[src/rtl/audio_pkg.sv]
// Shared types and constants for the audio track sequencer.
package audio_pkg;

  typedef enum logic {
    S_IDLE = 1'b0,
    S_PLAY = 1'b1
  } state_e;

  localparam int unsigned         UNDER_W   = 8;
  localparam logic [UNDER_W-1:0]  UNDER_MAX = '1;

  // Track-select width; a single-track build still needs a 1-bit bank port.
  function automatic int unsigned ts_width(input int unsigned n);
    return (n > 1) ? $clog2(n) : 1;
  endfunction

endpackage

[src/rtl/rate_tick_gen.sv]
// Sample-period divider: counts 0..RATE_DIV-1 while enabled, tick_c on the last count.
module rate_tick_gen #(
  parameter int unsigned RATE_DIV = 6250
) (
  input  logic clk,
  input  logic rst_n,
  input  logic clear_i,
  input  logic en_i,
  output logic tick_c
);

  localparam int unsigned      CNT_W   = (RATE_DIV > 1) ? $clog2(RATE_DIV) : 1;
  localparam logic [CNT_W-1:0] CNT_MAX = CNT_W'(RATE_DIV - 1);

  logic [CNT_W-1:0] cnt_q, cnt_d;

  assign tick_c = en_i & ~clear_i & (cnt_q == CNT_MAX);

  always_comb begin
    cnt_d = cnt_q;
    if (clear_i)   cnt_d = '0;
    else if (en_i) cnt_d = tick_c ? '0 : cnt_q + CNT_W'(1);
  end

  always_ff @(posedge clk or negedge rst_n) begin
    if (!rst_n) cnt_q <= '0;
    else        cnt_q <= cnt_d;
  end

endmodule

[src/rtl/audio_track_sequencer.sv]
// Steps a ROM address per sample period over a selected track bank, scales the
// returned sample and feeds it to the audio controller; counts missed periods.
module audio_track_sequencer
  import audio_pkg::*;
#(
  parameter int unsigned N_TRACKS    = 4,
  parameter int unsigned ADDR_W      = 16,
  parameter int unsigned TRACK_LEN   = 64000,
  parameter int unsigned RATE_DIV    = 6250,
  parameter int unsigned SAMPLE_W    = 8,
  parameter int unsigned OUT_W       = 32,
  parameter int unsigned ROM_LATENCY = 1,
  localparam int unsigned TS_W       = ts_width(N_TRACKS)
) (
  input  logic                CLOCK_50,
  input  logic                resetn,
  input  logic                start,
  input  logic                stop,
  input  logic [TS_W-1:0]     track_sel,
  input  logic                loop_en,
  input  logic [2:0]          vol_shift,
  output logic [TS_W-1:0]     rom_bank,
  output logic [ADDR_W-1:0]   rom_addr,
  input  logic [SAMPLE_W-1:0] rom_q,
  input  logic                audio_out_allowed,
  output logic                write_audio_out,
  output logic [OUT_W-1:0]    left_audio_out,
  output logic [OUT_W-1:0]    right_audio_out,
  output logic                busy,
  output logic                done,
  output logic [7:0]          underrun_cnt
);

  localparam logic [ADDR_W-1:0] LAST_ADDR = ADDR_W'(TRACK_LEN - 1);

  state_e               state_q, state_d;
  logic [TS_W-1:0]      bank_q, bank_d;
  logic                 loop_q, loop_d;
  logic [ADDR_W-1:0]    addr_q, addr_d;
  logic [ROM_LATENCY:0] vld_q, vld_d;
  logic [SAMPLE_W-1:0]  sample_q, sample_d;
  logic [OUT_W-1:0]     out_q, out_d;
  logic                 seen_q, seen_d;
  logic [UNDER_W-1:0]   under_q, under_d;
  logic                 done_q, done_d;
  logic                 addr_chg;
  logic                 restart;
  logic                 tick;
  logic                 seen_now;

  rate_tick_gen #(.RATE_DIV(RATE_DIV)) u_tick (
    .clk     (CLOCK_50),
    .rst_n   (resetn),
    .clear_i ((state_q == S_IDLE) | start | stop),
    .en_i    (state_q == S_PLAY),
    .tick_c  (tick)
  );

  assign restart  = start & ~stop;
  assign seen_now = seen_q | audio_out_allowed;

  // Next state: stop beats start, start beats the sample tick.
  always_comb begin
    state_d  = state_q;
    bank_d   = bank_q;
    loop_d   = loop_q;
    addr_d   = addr_q;
    seen_d   = 1'b0;
    under_d  = under_q;
    done_d   = 1'b0;
    addr_chg = 1'b0;
    if (state_q == S_PLAY && stop) begin
      state_d = S_IDLE;
      addr_d  = '0;
    end else if (restart) begin
      state_d  = S_PLAY;
      bank_d   = track_sel;
      loop_d   = loop_en;
      addr_d   = '0;
      addr_chg = 1'b1;
    end else if (state_q == S_PLAY) begin
      seen_d = seen_now;
      if (tick) begin
        seen_d = 1'b0;
        if (!seen_now && under_q != UNDER_MAX) under_d = under_q + UNDER_W'(1);
        if (addr_q != LAST_ADDR) begin
          addr_d   = addr_q + ADDR_W'(1);
          addr_chg = 1'b1;
        end else if (loop_q) begin
          addr_d   = '0;
          addr_chg = 1'b1;
        end else begin
          state_d = S_IDLE;
          addr_d  = '0;
          done_d  = 1'b1;
        end
      end
    end
  end

  // The valid pipe is one stage deeper than the ROM since the address itself is registered.
  always_comb begin
    vld_d    = '0;
    sample_d = '0;
    out_d    = '0;
    if (state_d == S_PLAY) begin
      vld_d    = {vld_q[ROM_LATENCY-1:0], addr_chg};
      sample_d = vld_q[ROM_LATENCY] ? rom_q : sample_q;
      out_d    = OUT_W'(sample_d) << vol_shift;
    end
  end

  always_ff @(posedge CLOCK_50 or negedge resetn) begin
    if (!resetn) begin
      state_q  <= S_IDLE;
      bank_q   <= '0;
      loop_q   <= 1'b0;
      addr_q   <= '0;
      vld_q    <= '0;
      sample_q <= '0;
      out_q    <= '0;
      seen_q   <= 1'b0;
      under_q  <= '0;
      done_q   <= 1'b0;
    end else begin
      state_q  <= state_d;
      bank_q   <= bank_d;
      loop_q   <= loop_d;
      addr_q   <= addr_d;
      vld_q    <= vld_d;
      sample_q <= sample_d;
      out_q    <= out_d;
      seen_q   <= seen_d;
      under_q  <= under_d;
      done_q   <= done_d;
    end
  end

  assign busy            = (state_q == S_PLAY);
  assign write_audio_out = audio_out_allowed & busy;
  assign rom_bank        = bank_q;
  assign rom_addr        = addr_q;
  assign left_audio_out  = out_q;
  assign right_audio_out = out_q;
  assign done            = done_q;
  assign underrun_cnt    = under_q;

endmodule

[config.mk]
export PLATFORM = ihp-sg13g2
export DESIGN_NAME = audio_track_sequencer
export DESIGN_NICKNAME = d
export VERILOG_FILES = /design/src/rtl/audio_pkg.sv /design/src/rtl/rate_tick_gen.sv /design/src/rtl/audio_track_sequencer.sv
export SDC_FILE = /design/constraint.sdc
export NUM_CORES = 1
export LEC_CHECK = 0
export BUFFER_PORTS_ARGS = -buffer_cell sg13g2_buf_2
export CAP_MARGIN = 20
export CORE_ASPECT_RATIO = 0.75
export CORE_MARGIN = 25
export CORE_UTILIZATION = 35
export CTS_CLUSTER_DIAMETER = 150
export DETAILED_ROUTE_END_ITERATION = 16
export PLACE_DENSITY = 0.67
export SYNTH_ARGS = -nofsm -noshare
export SYNTH_HDL_FRONTEND = slang
export SYNTH_SLANG_ARGS = --single-unit
export TNS_END_PERCENT = 20
[constraint.sdc]
create_clock -name CLOCK_50 -period 1.8 [get_ports CLOCK_50]
set_clock_uncertainty 0.05 [all_clocks]
set_input_delay 0.09 -clock CLOCK_50 [delete_from_list [all_inputs] [get_ports CLOCK_50]]
set_output_delay 0.09 -clock CLOCK_50 [all_outputs]
set_load 0.05 [all_outputs]
After elaboration in Yosys (flattened, before gate mapping)
Index checks and enable logic that the tools add are counted.
{"block": "totals", "register_bits": 85, "out_inout_bits": 93, "word_cells": 71}
{"block": "op_classes", "add_sub_neg": 3, "eq_ne": 3, "shifts": 1, "muxes": 32, "bitwise": 12, "n_reduce_logical": 9}
{"op": "two-way mux 16 bit", "n": 5}
{"op": "two-way mux 13 bit", "n": 3}
{"op": "two-way mux 32 bit", "n": 1}
{"op": "<< shifter 8 x 3 -> 32 bit", "n": 1}
{"op": "two-way mux 1 bit", "n": 20}
{"op": "adder 16 x 1 -> 16 bit, second input constant", "n": 1}
{"op": "two-way mux 8 bit", "n": 2}
{"op": "inequality test 16 bit, second input constant", "n": 1}
{"op": "adder 13 x 1 -> 13 bit, second input constant", "n": 1}
{"op": "equality test 13 bit, second input constant", "n": 1}
{"op": "adder 8 x 1 -> 8 bit, second input constant", "n": 1}
{"op": "inequality test 8 bit, second input constant", "n": 1}
{"op": "nonzero test 3 bit", "n": 2}
{"op": "inverter 1 bit", "n": 5}
{"op": "AND reduction 5 bit", "n": 1}
{"op": "bitwise AND 1 bit", "n": 4}
{"op": "AND reduction 2 bit", "n": 2}
{"op": "bitwise OR 1 bit", "n": 3}
{"op": "logical AND 1 bit", "n": 2}
{"op": "two-way mux 2 bit", "n": 1}
{"op": "nonzero test 2 bit", "n": 1}
{"op": "zero test 1 bit", "n": 1}

Depth between registers and ports, before layout
Gate-level depths: netlist of run 1.
{"block": "logic_depth", "ltp_word": 11, "ltp_mapped": 8}

Modules after synthesis
From an unflattened synthesis of run 1, not the netlist that was laid out.
{"block": "unflattened", "hier_cells": 396, "area_unflattened_um2": 6657.0}
{"mod": "audio_track_sequencer", "instances": 1, "cells_per_inst": 318, "area_per_inst_um2": 5377.8}
{"mod": "rate_tick_gen", "instances": 1, "cells_per_inst": 78, "area_per_inst_um2": 1279.2}

Least setup slack after synthesis of run 1
Ideal clock, no wire load.
{"block": "synth_timing", "kind": "reg2reg", "from": "register addr_q[2] (netlist: rom_addr[2])", "to": "register addr_q[13] (netlist: rom_addr[13])", "arrival_ps": 1295, "required_ps": 1624, "slack_ps": 329, "path_stages_with_launch": 7, "cell_sequence": "dfrbpq_1 nand4_1 or4_1 or4_1 buf_4 or3_1 a21oi_1"}
{"block": "synth_via", "elab_chain_cells": 6, "word_cells_on_any_way": 7}
{"element": "start: declaration", "line_no": "audio_track_sequencer.sv:39", "rtl": "logic [ADDR_W-1:0] addr_q, addr_d;"}
{"element": "start signal: assignment", "line_no": "audio_track_sequencer.sv:129", "rtl": "addr_q <= addr_d;"}
{"element": "adder 16 x 1 -> 16 bit / inequality test 16 bit (equally long branches)", "line_no": "audio_track_sequencer.sv:87, audio_track_sequencer.sv:86"}
{"element": "two-way mux 16 bit (*)", "line_no": "audio_track_sequencer.sv:86", "rtl": "if (addr_q != LAST_ADDR) begin"}
{"element": "two-way mux 16 bit (*)", "line_no": "audio_track_sequencer.sv:83", "rtl": "if (tick) begin"}
{"element": "two-way mux 16 bit (*)", "line_no": "audio_track_sequencer.sv:81", "rtl": "end else if (state_q == S_PLAY) begin"}
{"element": "two-way mux 16 bit (*)", "line_no": "audio_track_sequencer.sv:75", "rtl": "end else if (restart) begin"}
{"element": "two-way mux 16 bit (*)", "line_no": "audio_track_sequencer.sv:72", "rtl": "if (state_q == S_PLAY && stop) begin"}
Every way passes the cells marked *; elsewhere a longest branch is shown, timed or not. The select of a mux whose other input is x is not followed.
A chain may end at the register's enable or synchronous reset.

Final worst setup path of run 1
{"block": "layout_timing", "from": "register addr_q[12] (netlist: rom_addr[12])", "to": "register out_q[8] (netlist: left_audio_out[8])"}
{"block": "layout_via", "elab_chain_cells": 7}
{"element": "inequality test 16 bit", "line_no": "audio_track_sequencer.sv:86"}
{"element": "two-way mux 1 bit", "line_no": "audio_track_sequencer.sv:86"}
{"element": "two-way mux 1 bit", "line_no": "audio_track_sequencer.sv:83"}
{"element": "two-way mux 1 bit", "line_no": "audio_track_sequencer.sv:81"}
{"element": "two-way mux 1 bit", "line_no": "audio_track_sequencer.sv:75"}
{"element": "two-way mux 1 bit", "line_no": "audio_track_sequencer.sv:72"}
{"element": "two-way mux 32 bit", "line_no": "audio_track_sequencer.sv:106", "rtl": "if (state_d == S_PLAY) begin"}
{"element": "via out_d[8]", "line_no": "audio_track_sequencer.sv:42", "rtl": "logic [OUT_W-1:0] out_q, out_d;"}
{"element": "end signal: assignment", "line_no": "audio_track_sequencer.sv:132", "rtl": "out_q <= out_d;"}
{"element": "end: declaration", "line_no": "audio_track_sequencer.sv:42"}
The timed path passes the listed nets, and every way through them passes these cells.

==> results of run 1 <==
worst max-delay path: cells and delay by family (launching register included):
| kind | cells | cell delay [ps] |
|---|---|---|
| simple gates | 3 | 620 |
| flops | 1 | 230 |
| buf+inv | 1 | 180 |
| compound gates | 2 | 300 |
synth_stat cells, drive strengths merged, types with 9 or more instances:
master,instances,share of area
nand4,10,0.017
o21ai,14,0.019
nand3,12,0.017
nor2b,14,0.019
nor2,41,0.045
buf,65,0.081
inv,14,0.012
mux2,14,0.039
nor4,11,0.025
dfrbpq,68,0.51
a21oi,24,0.033
nand2,20,0.022
nor3,9,0.012
and2,15,0.021
xnor2,16,0.035
sequential cells by signal, summed over array words and instances (netlist names):
register	count
loop_q	1
rom_addr	16
busy	1
u_tick.cnt_q	13
done	1
vld_q	2
underrun_cnt	8
seen_q	1
rom_bank	2
sample_q	8
left_audio_out	15
placed cells by master (no fill, tap or decap), drive strengths merged, types with 8 or more instances in the layout:
cell type    synthesis  layout
nor4                11      11
nor3                 9       9
nor2b               14      14
nand4               10      10
and2                15      15
nand2               20      20
buf                 65     125
mux2                14      14
nor2                41      41
a21oi               24      24
dfrbpq              68      68
inv                 14      26
xor2                 8       8
dlygate4sd3          0      11
xnor2               16      16
nand3               12      12
tielo                1      34
o21ai               14      14
routing by layer:
layer | global-route usage | vias to the layer above | part of all wire
Metal1 | - | 1506 | -
Metal2 | 0.1269 | 1280 | 0.54
Metal3 | 0.09010 | 30 | 0.45
Metal4 | 0.0001251 | 0 | 0.0074
Metal5 | 0 | - | 0
worst paths after layout:
kind | start | endpoint | slack [ps] | cells after the start
hold reg to reg | vld_q[0] | vld_q[1] | 210 | 2
hold / removal | rom_q[0] | sample_q[0] | 50 | 3
min in group asynchronous | resetn | left_audio_out[6] | 300 | 2
setup / recovery | rom_addr[12] | left_audio_out[8] | 280 | 6
max in group asynchronous | resetn | rom_bank[0] | 860 | 4
setup reg to reg | rom_addr[12] | left_audio_out[8] | 280 | 6
final cells by class:
class                      count  share of cell area
tie                           34             0.03009
timing repair buffer         119              0.1345
multi-input combinational    237              0.3206
clock inverter                12            0.007965
sequential                    68              0.4062
inverter                      14            0.009292
clock buffer                  17             0.09137
metrics by stage:
step / util / worst slack [ps] / area [µm²] / power [mW]
after CTS: 0.4445 / 285.1 / 8201 / 4.261
after detailed placement: 0.3906 / 296.9 / 7207 / 2.343
after global routing: 0.4445 / 132.0 / 8201 / 4.356
after global placement: 0.3906 / 292.4 / 7207 / 2.341
final: 0.4445 / 277.5 / 8201 / 4.235
after floorplan: - / 328.5 / 6813 / 2.289
kinds of logic (layout without fill, tap and decap cells):
logic type / after synthesis / in the layout / share of synthesized area
AND/OR/NAND/NOR: 150 / 150 / 0.2112
buffers and inverters: 79 / 162 / 0.09219
flip-flops: 68 / 68 / 0.5068
AO/OA/AOI/OAI: 43 / 43 / 0.06238
XOR/XNOR: 24 / 24 / 0.05299
multiplexers: 20 / 20 / 0.07342
other: 1 / 34 / 0.001104
power groups by stage:
| stage | logic, mW | clock network [mW] | registers [mW] |
|---|---|---|---|
| final | 0.267 | 1.89 | 2.08 |
| after global routing | 0.286 | 1.99 | 2.08 |
| after CTS | 0.261 | 1.92 | 2.08 |
| after detailed placement | 0.246 | 0 | 2.10 |
| after global placement | 0.244 | 0 | 2.10 |
| after floorplan | 0.170 | 0 | 2.12 |
what timing repair did:
action,in CTS,in global routing
hold endpoints to repair,14,0
hold buffers,11,0
setup buffers,0,0
==> flow_summary.toml, run 1 <==
[routing]
vias_per_cell = 5.621
wl_metal4_um = 103
drtPass1Iterations = 4
drtAntennaViolNets = 0
drc = 0
metal2Wirelength_um = 7469
via_count = 2816
wl_per_cell_um = 27.70
drt_wl_total_um = 13880
drt_iter0_markers = 132
dr_wl_metal3_um = 6306

[placement]
dp_cells = 461
gp_congestion = 0.5135
port_buffers = 77
dp_hpwl_um = 11280

[cells_and_area]
antennaDiodeCount = 0
area_delta_synth_final_pct = 24.76
nNetsFinal = 510
nFillCells = 1098
drive_gt1_frac = 0.1956
regArea_mm2 = 0.003331
multi_input_area_mm2 = 0.002629
instances_no_fill = 501

[clocking]
h-tree-depth = 4
cts_tree = "done"
clk_pin_slew_worst_paths_ps = 30
cts_buffers = 17
cts_root_buffer = "buf_8"
post_cts_resized = 0
clock_latency_ps = 290
clockBufferDepth = 2
clock-sinks = 68

[floorplanning]
die-area_mm2 = 0.03513
core_area_mm2 = 0.01845
ioPinCount = 112
taps = 0
die_y_um = 168.7
die_x_um = 208.2
row_count = 31
initial_core_util = 0.3563

[critical_path]
crit_path_max_incr_delay_ps = 290
critPathCaptureType = "flip-flop"
criticalPathCategory = "reg -> reg"
critPathRequiredTime_ps = 1900
timing.critical_path.cells = "nand3_1, or4_1, nor4_2, a21o_1, buf_1, a221oi_1"
cp_max_fo = 7
cp_data_arrival_time_ps = 1620
slowest_stage = "or4_1"
critPathLaunchType = "flip-flop"

[logic_synthesis]
seq_area_frac_synth = 0.5068
synth_ff_type = "dfrbpq_1"
yosysUniqueCellTypes = 31
syn_inst = 385
syn_area_mm2 = 0.006574
synth_area_per_cell_um2 = 17.07
yosysWarnings = 1
ys_ff_latch = 68

[power]
p_sw_frac = 0.1750
vdd_drop_max_uv = 14880
seqPwrFrac = 0.491
p_leak_nw = 690.2
p_int_mw = 3.493
pwr-share-comb = 0.063
power.density_mw_per_mm2 = 516.4
power_switching_uw = 741.0
clock_power_share = 0.446

[global_routing]
grt_antenna_before_repair = 0
grt_usage = 0.05339
grt_overflow = 0
grt_max_degree = 17
grt_pass1_wl_um = 21200
first_global_vias = 3064

[timing]
worst_pin_slew_ps = 364.3
drv_fanout = 1
period_needed_ps = 1522
fin_tns_setup_ps = 0
maxSlewViolCount = 0
period_share = 0.8458
setup_violations = 0
rsz0062_at_grt = "false"
fmax_ghz = 0.6568
hold_viol = 0
whs_ps = 46.99
max-slew-margin-rel = 0.8547

[job]
maxCapViolCount = 0

[outcome]
outcome = "complete, but fails checks"
violations = "max-fanout violations"

[min_path]
min_path_type = "in -> reg"
(Power assumes the default switching activity.)
==> run 2, diff against run 1 <==
==> constraint.sdc (replaced) <==
create_clock -name CLOCK_50 -period 1.5 [get_ports CLOCK_50]
set_clock_uncertainty 0.05 [all_clocks]
set_input_delay 0.075 -clock CLOCK_50 [delete_from_list [all_inputs] [get_ports CLOCK_50]]
set_output_delay 0.075 -clock CLOCK_50 [all_outputs]
set_load 0.05 [all_outputs]
==> run 2 against run 1 <==
The run still ends with max-fanout violations unresolved. Non-clock buffer count rose by 17. Count of clock-buffer cells in the layout stayed put. Clock power increased by 20%. Die area stayed put. Utilization increased by 0.85 points. Worst setup slack got worse by 160 ps. Combinational power increased by 21%. Critical path depth fell by 1. Largest cell class unchanged.
==> flow_summary.toml, run 2 (synthesis results as in run 1) <==
[outcome]
outcome = "complete, but fails checks"
violations = "max-fanout violations"

[global_routing]
grt_usage = 0.05483
grt_max_degree = 17
grt_pass1_wl_um = 21530
first_global_vias = 3076
grt_antenna_before_repair = 0
grt_overflow = 0

[critical_path]
crit_top_cell = "nand4_1"
critPathCaptureType = "flip-flop"
critPathRequiredTime_ps = 1610
slowest_stage = "or4_1"
r2r-start = "rom_addr[2]"
endpoint = "rom_addr[15]"
path_buf_inv = 0
timing.critical_path.cells = "nand4_1, or4_1, nor4_2, nand4_1, a21oi_1"
r2r_setup_slack_ps = 120
reg2reg_to = "rom_addr[15]"
reg2reg_depth = 5
cp.depth = 5
path_delay_family = "simple AND/OR/NAND/NOR gates"
critPathLaunchType = "flip-flop"
cp_max_fo = 6
cp_data_arrival_time_ps = 1490
crit_path_max_incr_delay_ps = 260
criticalPathCategory = "reg -> reg"
cp-startpoint = "rom_addr[2]"

[power]
clock_power_share = 0.446
pwr-share-comb = 0.064
power.total_mw = 5.091
vdd_drop_max_uv = 4766
p_sw_frac = 0.1758
power.density_mw_per_mm2 = 609.2
p_leak_nw = 679.5
seqPwrFrac = 0.490
power_switching_uw = 895.1
p_int_mw = 4.195

[timing]
hold_viol = 0
setup_violations = 0
max-slew-margin-rel = 0.8672
rsz0062_at_grt = "true"
finalWorstSetupSlack_ps = 120.8
drv_fanout = 1
worst_pin_slew_ps = 333.1
maxSlewViolCount = 0
fin_tns_setup_ps = 0
fmax_ghz = 0.7251
period_share = 0.9194
period_needed_ps = 1379

[cells_and_area]
final_cell_mix = "buf_2, dfrbpq_1, nor2_1, buf_1, tielo"
area_delta_synth_final_pct = 27.13
nNetsFinal = 527
final_common_cell = "buf_2"
drive_gt1_frac = 0.2085
instances_no_fill = 518
largest_reg_flops = 16
antennaDiodeCount = 0
nFillCells = 1110

[clocking]
clock_latency_ps = 290
h-tree-depth = 4
cts_buffers = 17
clockBufferDepth = 2
cts_root_buffer = "buf_8"
clock-sinks = 68
clk_pin_slew_worst_paths_ps = 30
cts_tree = "done"

[routing]
drtPass1Iterations = 4
drt_wl_total_um = 14310
wl_metal4_um = 185
wl_per_cell_um = 27.62
via_count = 2913
vias_per_cell = 5.624
drt_iter0_markers = 152
metal2Wirelength_um = 7873
drc = 0
dr_wl_metal3_um = 6199
drtAntennaViolNets = 0

[placement]
gp_congestion = 0.5148
dp_hpwl_um = 11350
dpl_worst_slack_ps = 60.64
dp_cells = 476
port_buffers = 77

[floorplanning]
die-area_mm2 = 0.03513
taps = 0
initial_core_util = 0.3563
die_x_um = 208.2
row_count = 31
ioPinCount = 112
core_area_mm2 = 0.01845
die_y_um = 168.7

[job]
maxCapViolCount = 0

[min_path]
hold_depth = 3
min_path_type = "in -> reg"
==> run 2: cell types whose count changed in the layout (fill, tap and decap cells not counted), sizes merged <==
cell,before,now
buf,125,142
==> run 2: per-layer routing <==
metal | track usage | part of all wire | up-vias
Metal2 | 0.1365 | 0.55 | 1316
Metal5 | 0 | 0.0034 | -
Metal3 | 0.08771 | 0.43 | 52
Metal1 | - | - | 1541
Metal4 | 0 | 0.013 | 4
==> run 2: area by class of cell <==
type / instances / area (µm²) / share of cell area
clock buffers: 17 / 749.3 / 0.08967
clock inverters: 12 / 65.32 / 0.007816
inverters: 14 / 76.20 / 0.009119
multi-input cells: 237 / 2642 / 0.3161
flip-flops and latches: 68 / 3331 / 0.3986
tie cells: 34 / 246.8 / 0.02953
repair buffers: 136 / 1246 / 0.1492
==> run 2: worst min path at each step <==
stage / from / to / slack (ps)
floorplan: resetn / busy / 120
global placement: vol_shift[2] / left_audio_out[12] / 200
detailed placement: vol_shift[2] / left_audio_out[12] / 210
CTS: vol_shift[1] / left_audio_out[9] / 1
global route: vol_shift[1] / left_audio_out[9] / 20
finish: rom_q[1] / sample_q[1] / 40
==> run 2: tightest hold or removal path, cell delays in order <==
cell and delay, ps:
buf_2 70, mux2_1 130, nor2b_1 70
==> run 2: power groups by stage <==
stage	Sequential, mW	Clock, mW	Combinational [mW]
floorplan	2.54	0	0.204
global placement	2.52	0	0.296
detailed placement	2.52	0	0.299
CTS	2.50	2.31	0.317
global route	2.50	2.39	0.346
finish	2.50	2.27	0.324
==> run 2: timing repair <==
action | in CTS | in global routing
hold buffers | 11 | 0
setup buffers | 0 | 2
endpoints found under the hold margin | 12 | 0
endpoints found under the setup margin | 0 | 26
resized for setup | 0 | 3
==> run 2: stage by stage <==
step / hold WS (ps) / util / cell area (µm²)
4_1_cts: 1.425 / 0.4510 / 8321
3_5_place_dp: 205.2 / 0.3971 / 7327
5_1_grt: 24.37 / 0.4530 / 8357
3_3_place_gp: 204.4 / 0.3971 / 7327
2_1_floorplan: 122.0 / - / 6813
6_report: 36.42 / 0.4530 / 8357
==> run 3, diff against run 2 <==
--- a/config.mk
+++ b/config.mk
@@ -12,6 +12,7 @@
 export CORE_UTILIZATION = 35
 export CTS_CLUSTER_DIAMETER = 150
 export DETAILED_ROUTE_END_ITERATION = 16
+export GPL_TIMING_DRIVEN = 0
 export PLACE_DENSITY = 0.67
 export SYNTH_ARGS = -nofsm -noshare
 export SYNTH_HDL_FRONTEND = slang
==> run 3 against run 2 <==
The flow still finishes with violations (max-fanout violations). Sequential cell count unchanged. Die area unchanged. Combinational power up 12%. Count of clock-buffer cells in the layout unchanged. Final cell count up 12%. Power up 0.99%. Clock power about the same. Critical path depth up 4. Worst hold slack worse by 16 ps. Register-to-register slack worse by 80 ps. Sequential share of layout area down 2.3 points. Highest routed layer is now Metal4.
==> flow_summary.toml, run 3 (synthesis results as in run 1) <==
[outcome]
outcome = "complete, but fails checks"
violations = "max-fanout violations"

[floorplanning]
core_area_mm2 = 0.01845
taps = 0
die_y_um = 168.7
die-area_mm2 = 0.03513
row_count = 31
initial_core_util = 0.3563
ioPinCount = 112
die_x_um = 208.2

[min_path]
min-delay-start = "rom_q[1]"
min_path_type = "in -> reg"

[critical_path]
critPathRequiredTime_ps = 1620
timing.critical_path.cells = "and2_2, nand4_1, buf_2, buf_4, buf_4, nor4_2, buf_1, nand3b_1, a21oi_1"
cp-startpoint = "u_tick.cnt_q[5]"
crit_path_max_incr_delay_ps = 220
critPathCaptureType = "flip-flop"
slowest_stage = "nor4_2"
criticalPathCategory = "reg -> reg"
r2r-start = "u_tick.cnt_q[5]"
cp_max_fo = 8
critPathLaunchType = "flip-flop"
cp_data_arrival_time_ps = 1570
path_buf_inv = 4
path_delay_family = "simple AND/OR/NAND/NOR gates"
crit_top_cell = "buf_4"

[cells_and_area]
largest_reg_flops = 16
antennaDiodeCount = 0
nNetsFinal = 587
final_common_cell = "buf_1"
final_cell_mix = "buf_1, buf_2, dfrbpq_1, nor2_1, tielo"
drive_gt1_frac = 0.2215
instances_no_fill = 578
nFillCells = 1089
area_delta_synth_final_pct = 35.41

[job]
maxCapViolCount = 0

[routing]
drt_wl_total_um = 15270
wl_per_cell_um = 26.42
drtPass1Iterations = 4
drtAntennaViolNets = 0
via_count = 3113
vias_per_cell = 5.386
drt_iter0_markers = 96
drc = 0

[placement]
dp_hpwl_um = 11990
dpl_worst_slack_ps = -204.4
dp_cells = 516
gp_congestion = 0.5099
port_buffers = 75

[clocking]
cts_root_buffer = "buf_8"
clock_latency_ps = 290
clock-sinks = 68
h-tree-depth = 4
cts_tree = "done"
clk_pin_slew_worst_paths_ps = 30
cts_buffers = 17
clockBufferDepth = 2

[power]
power.total_mw = 5.141
vdd_drop_max_uv = 5673
p_leak_nw = 651.5
power.density_mw_per_mm2 = 577.6

[timing]
fmax_ghz = 0.6868
maxSlewViolCount = 0
rsz0062_at_grt = "true"
setup_violations = 0
max-slew-margin-rel = 0.8390
worst_pin_slew_ps = 403.8
drv_fanout = 1
finalWorstSetupSlack_ps = 43.99
period_needed_ps = 1456
hold_viol = 0
period_share = 0.9707

[global_routing]
grt_antenna_before_repair = 0
grt_usage = 0.05855
first_global_vias = 3192
grt_overflow = 0
grt_pass1_wl_um = 22850
grt_max_degree = 17
## run 3: cell types whose count changed in the layout (fill, tap and decap cells not counted), sizes merged
cell and delta:
dlygate4sd3 -2, buf +62
## run 3: where the power goes
part | internal [mW] | switching, mW
Sequential | 2.49 | 0.0115
Clock | 1.62 | 0.662
Combinational | 0.119 | 0.245
## run 3: repair_timing
action,CTS,global route
setup buffers,5,19
hold endpoints to repair,12,0
hold buffers,9,0
pin swaps,6,10
resized for setup,6,20
endpoints found under the setup margin,40,44
## run 3: through the flow
stage                     cell area, µm²  hold slack, ps  setup TNS, ps    util
after floorplan                     6813           122.0              0       -
after global placement              7493           206.1         -1.426  0.4062
after detailed placement            7660           204.7          -4400  0.4152
after CTS                           8676           6.258         -59.80  0.4703
after global routing                8901           10.07         -157.7  0.4825
final                               8901           20.31              0  0.4825
## run 3: per-layer routing
layer / up-vias / GRT usage / wire [µm]
Metal5: - / 0 / 0
Metal3: 48 / 0.09506 / 6663
Metal1: 1662 / - / -
Metal4: 0 / 0 / 151
Metal2: 1403 / 0.1440 / 8457
## run 3: worst reg2reg max path: cells and delay by family, from the launching register on
kind | cells | stage delay (ps)
AND/OR/NAND/NOR | 4 | 550
flip-flops | 1 | 200
AO/OA/AOI/OAI | 1 | 90
buffers and inverters | 4 | 450
## run 3: cell type report
class                   count  area [µm²]  area share
flip-flops and latches     68        3346      0.3759
multi-input cells         237        2664      0.2992
repair buffers            131        1214      0.1364
clock buffers              17       749.3     0.08418
plain buffers              65       540.7     0.06074
tie cells                  34       246.8     0.02772
inverters                  14       76.20    0.008561
clock inverters            12       65.32    0.007338
## run 3: final timing paths
path / end / slack (ps) / cells past startpoint
setup reg to reg: rom_addr[10] / 40 / 9
min in group asynchronous: underrun_cnt[6] / 200 / 3
hold / removal: sample_q[1] / 20 / 3
max in group asynchronous: u_tick.cnt_q[1] / 640 / 5
hold reg to reg: vld_q[1] / 210 / 2
setup / recovery: rom_addr[10] / 40 / 9
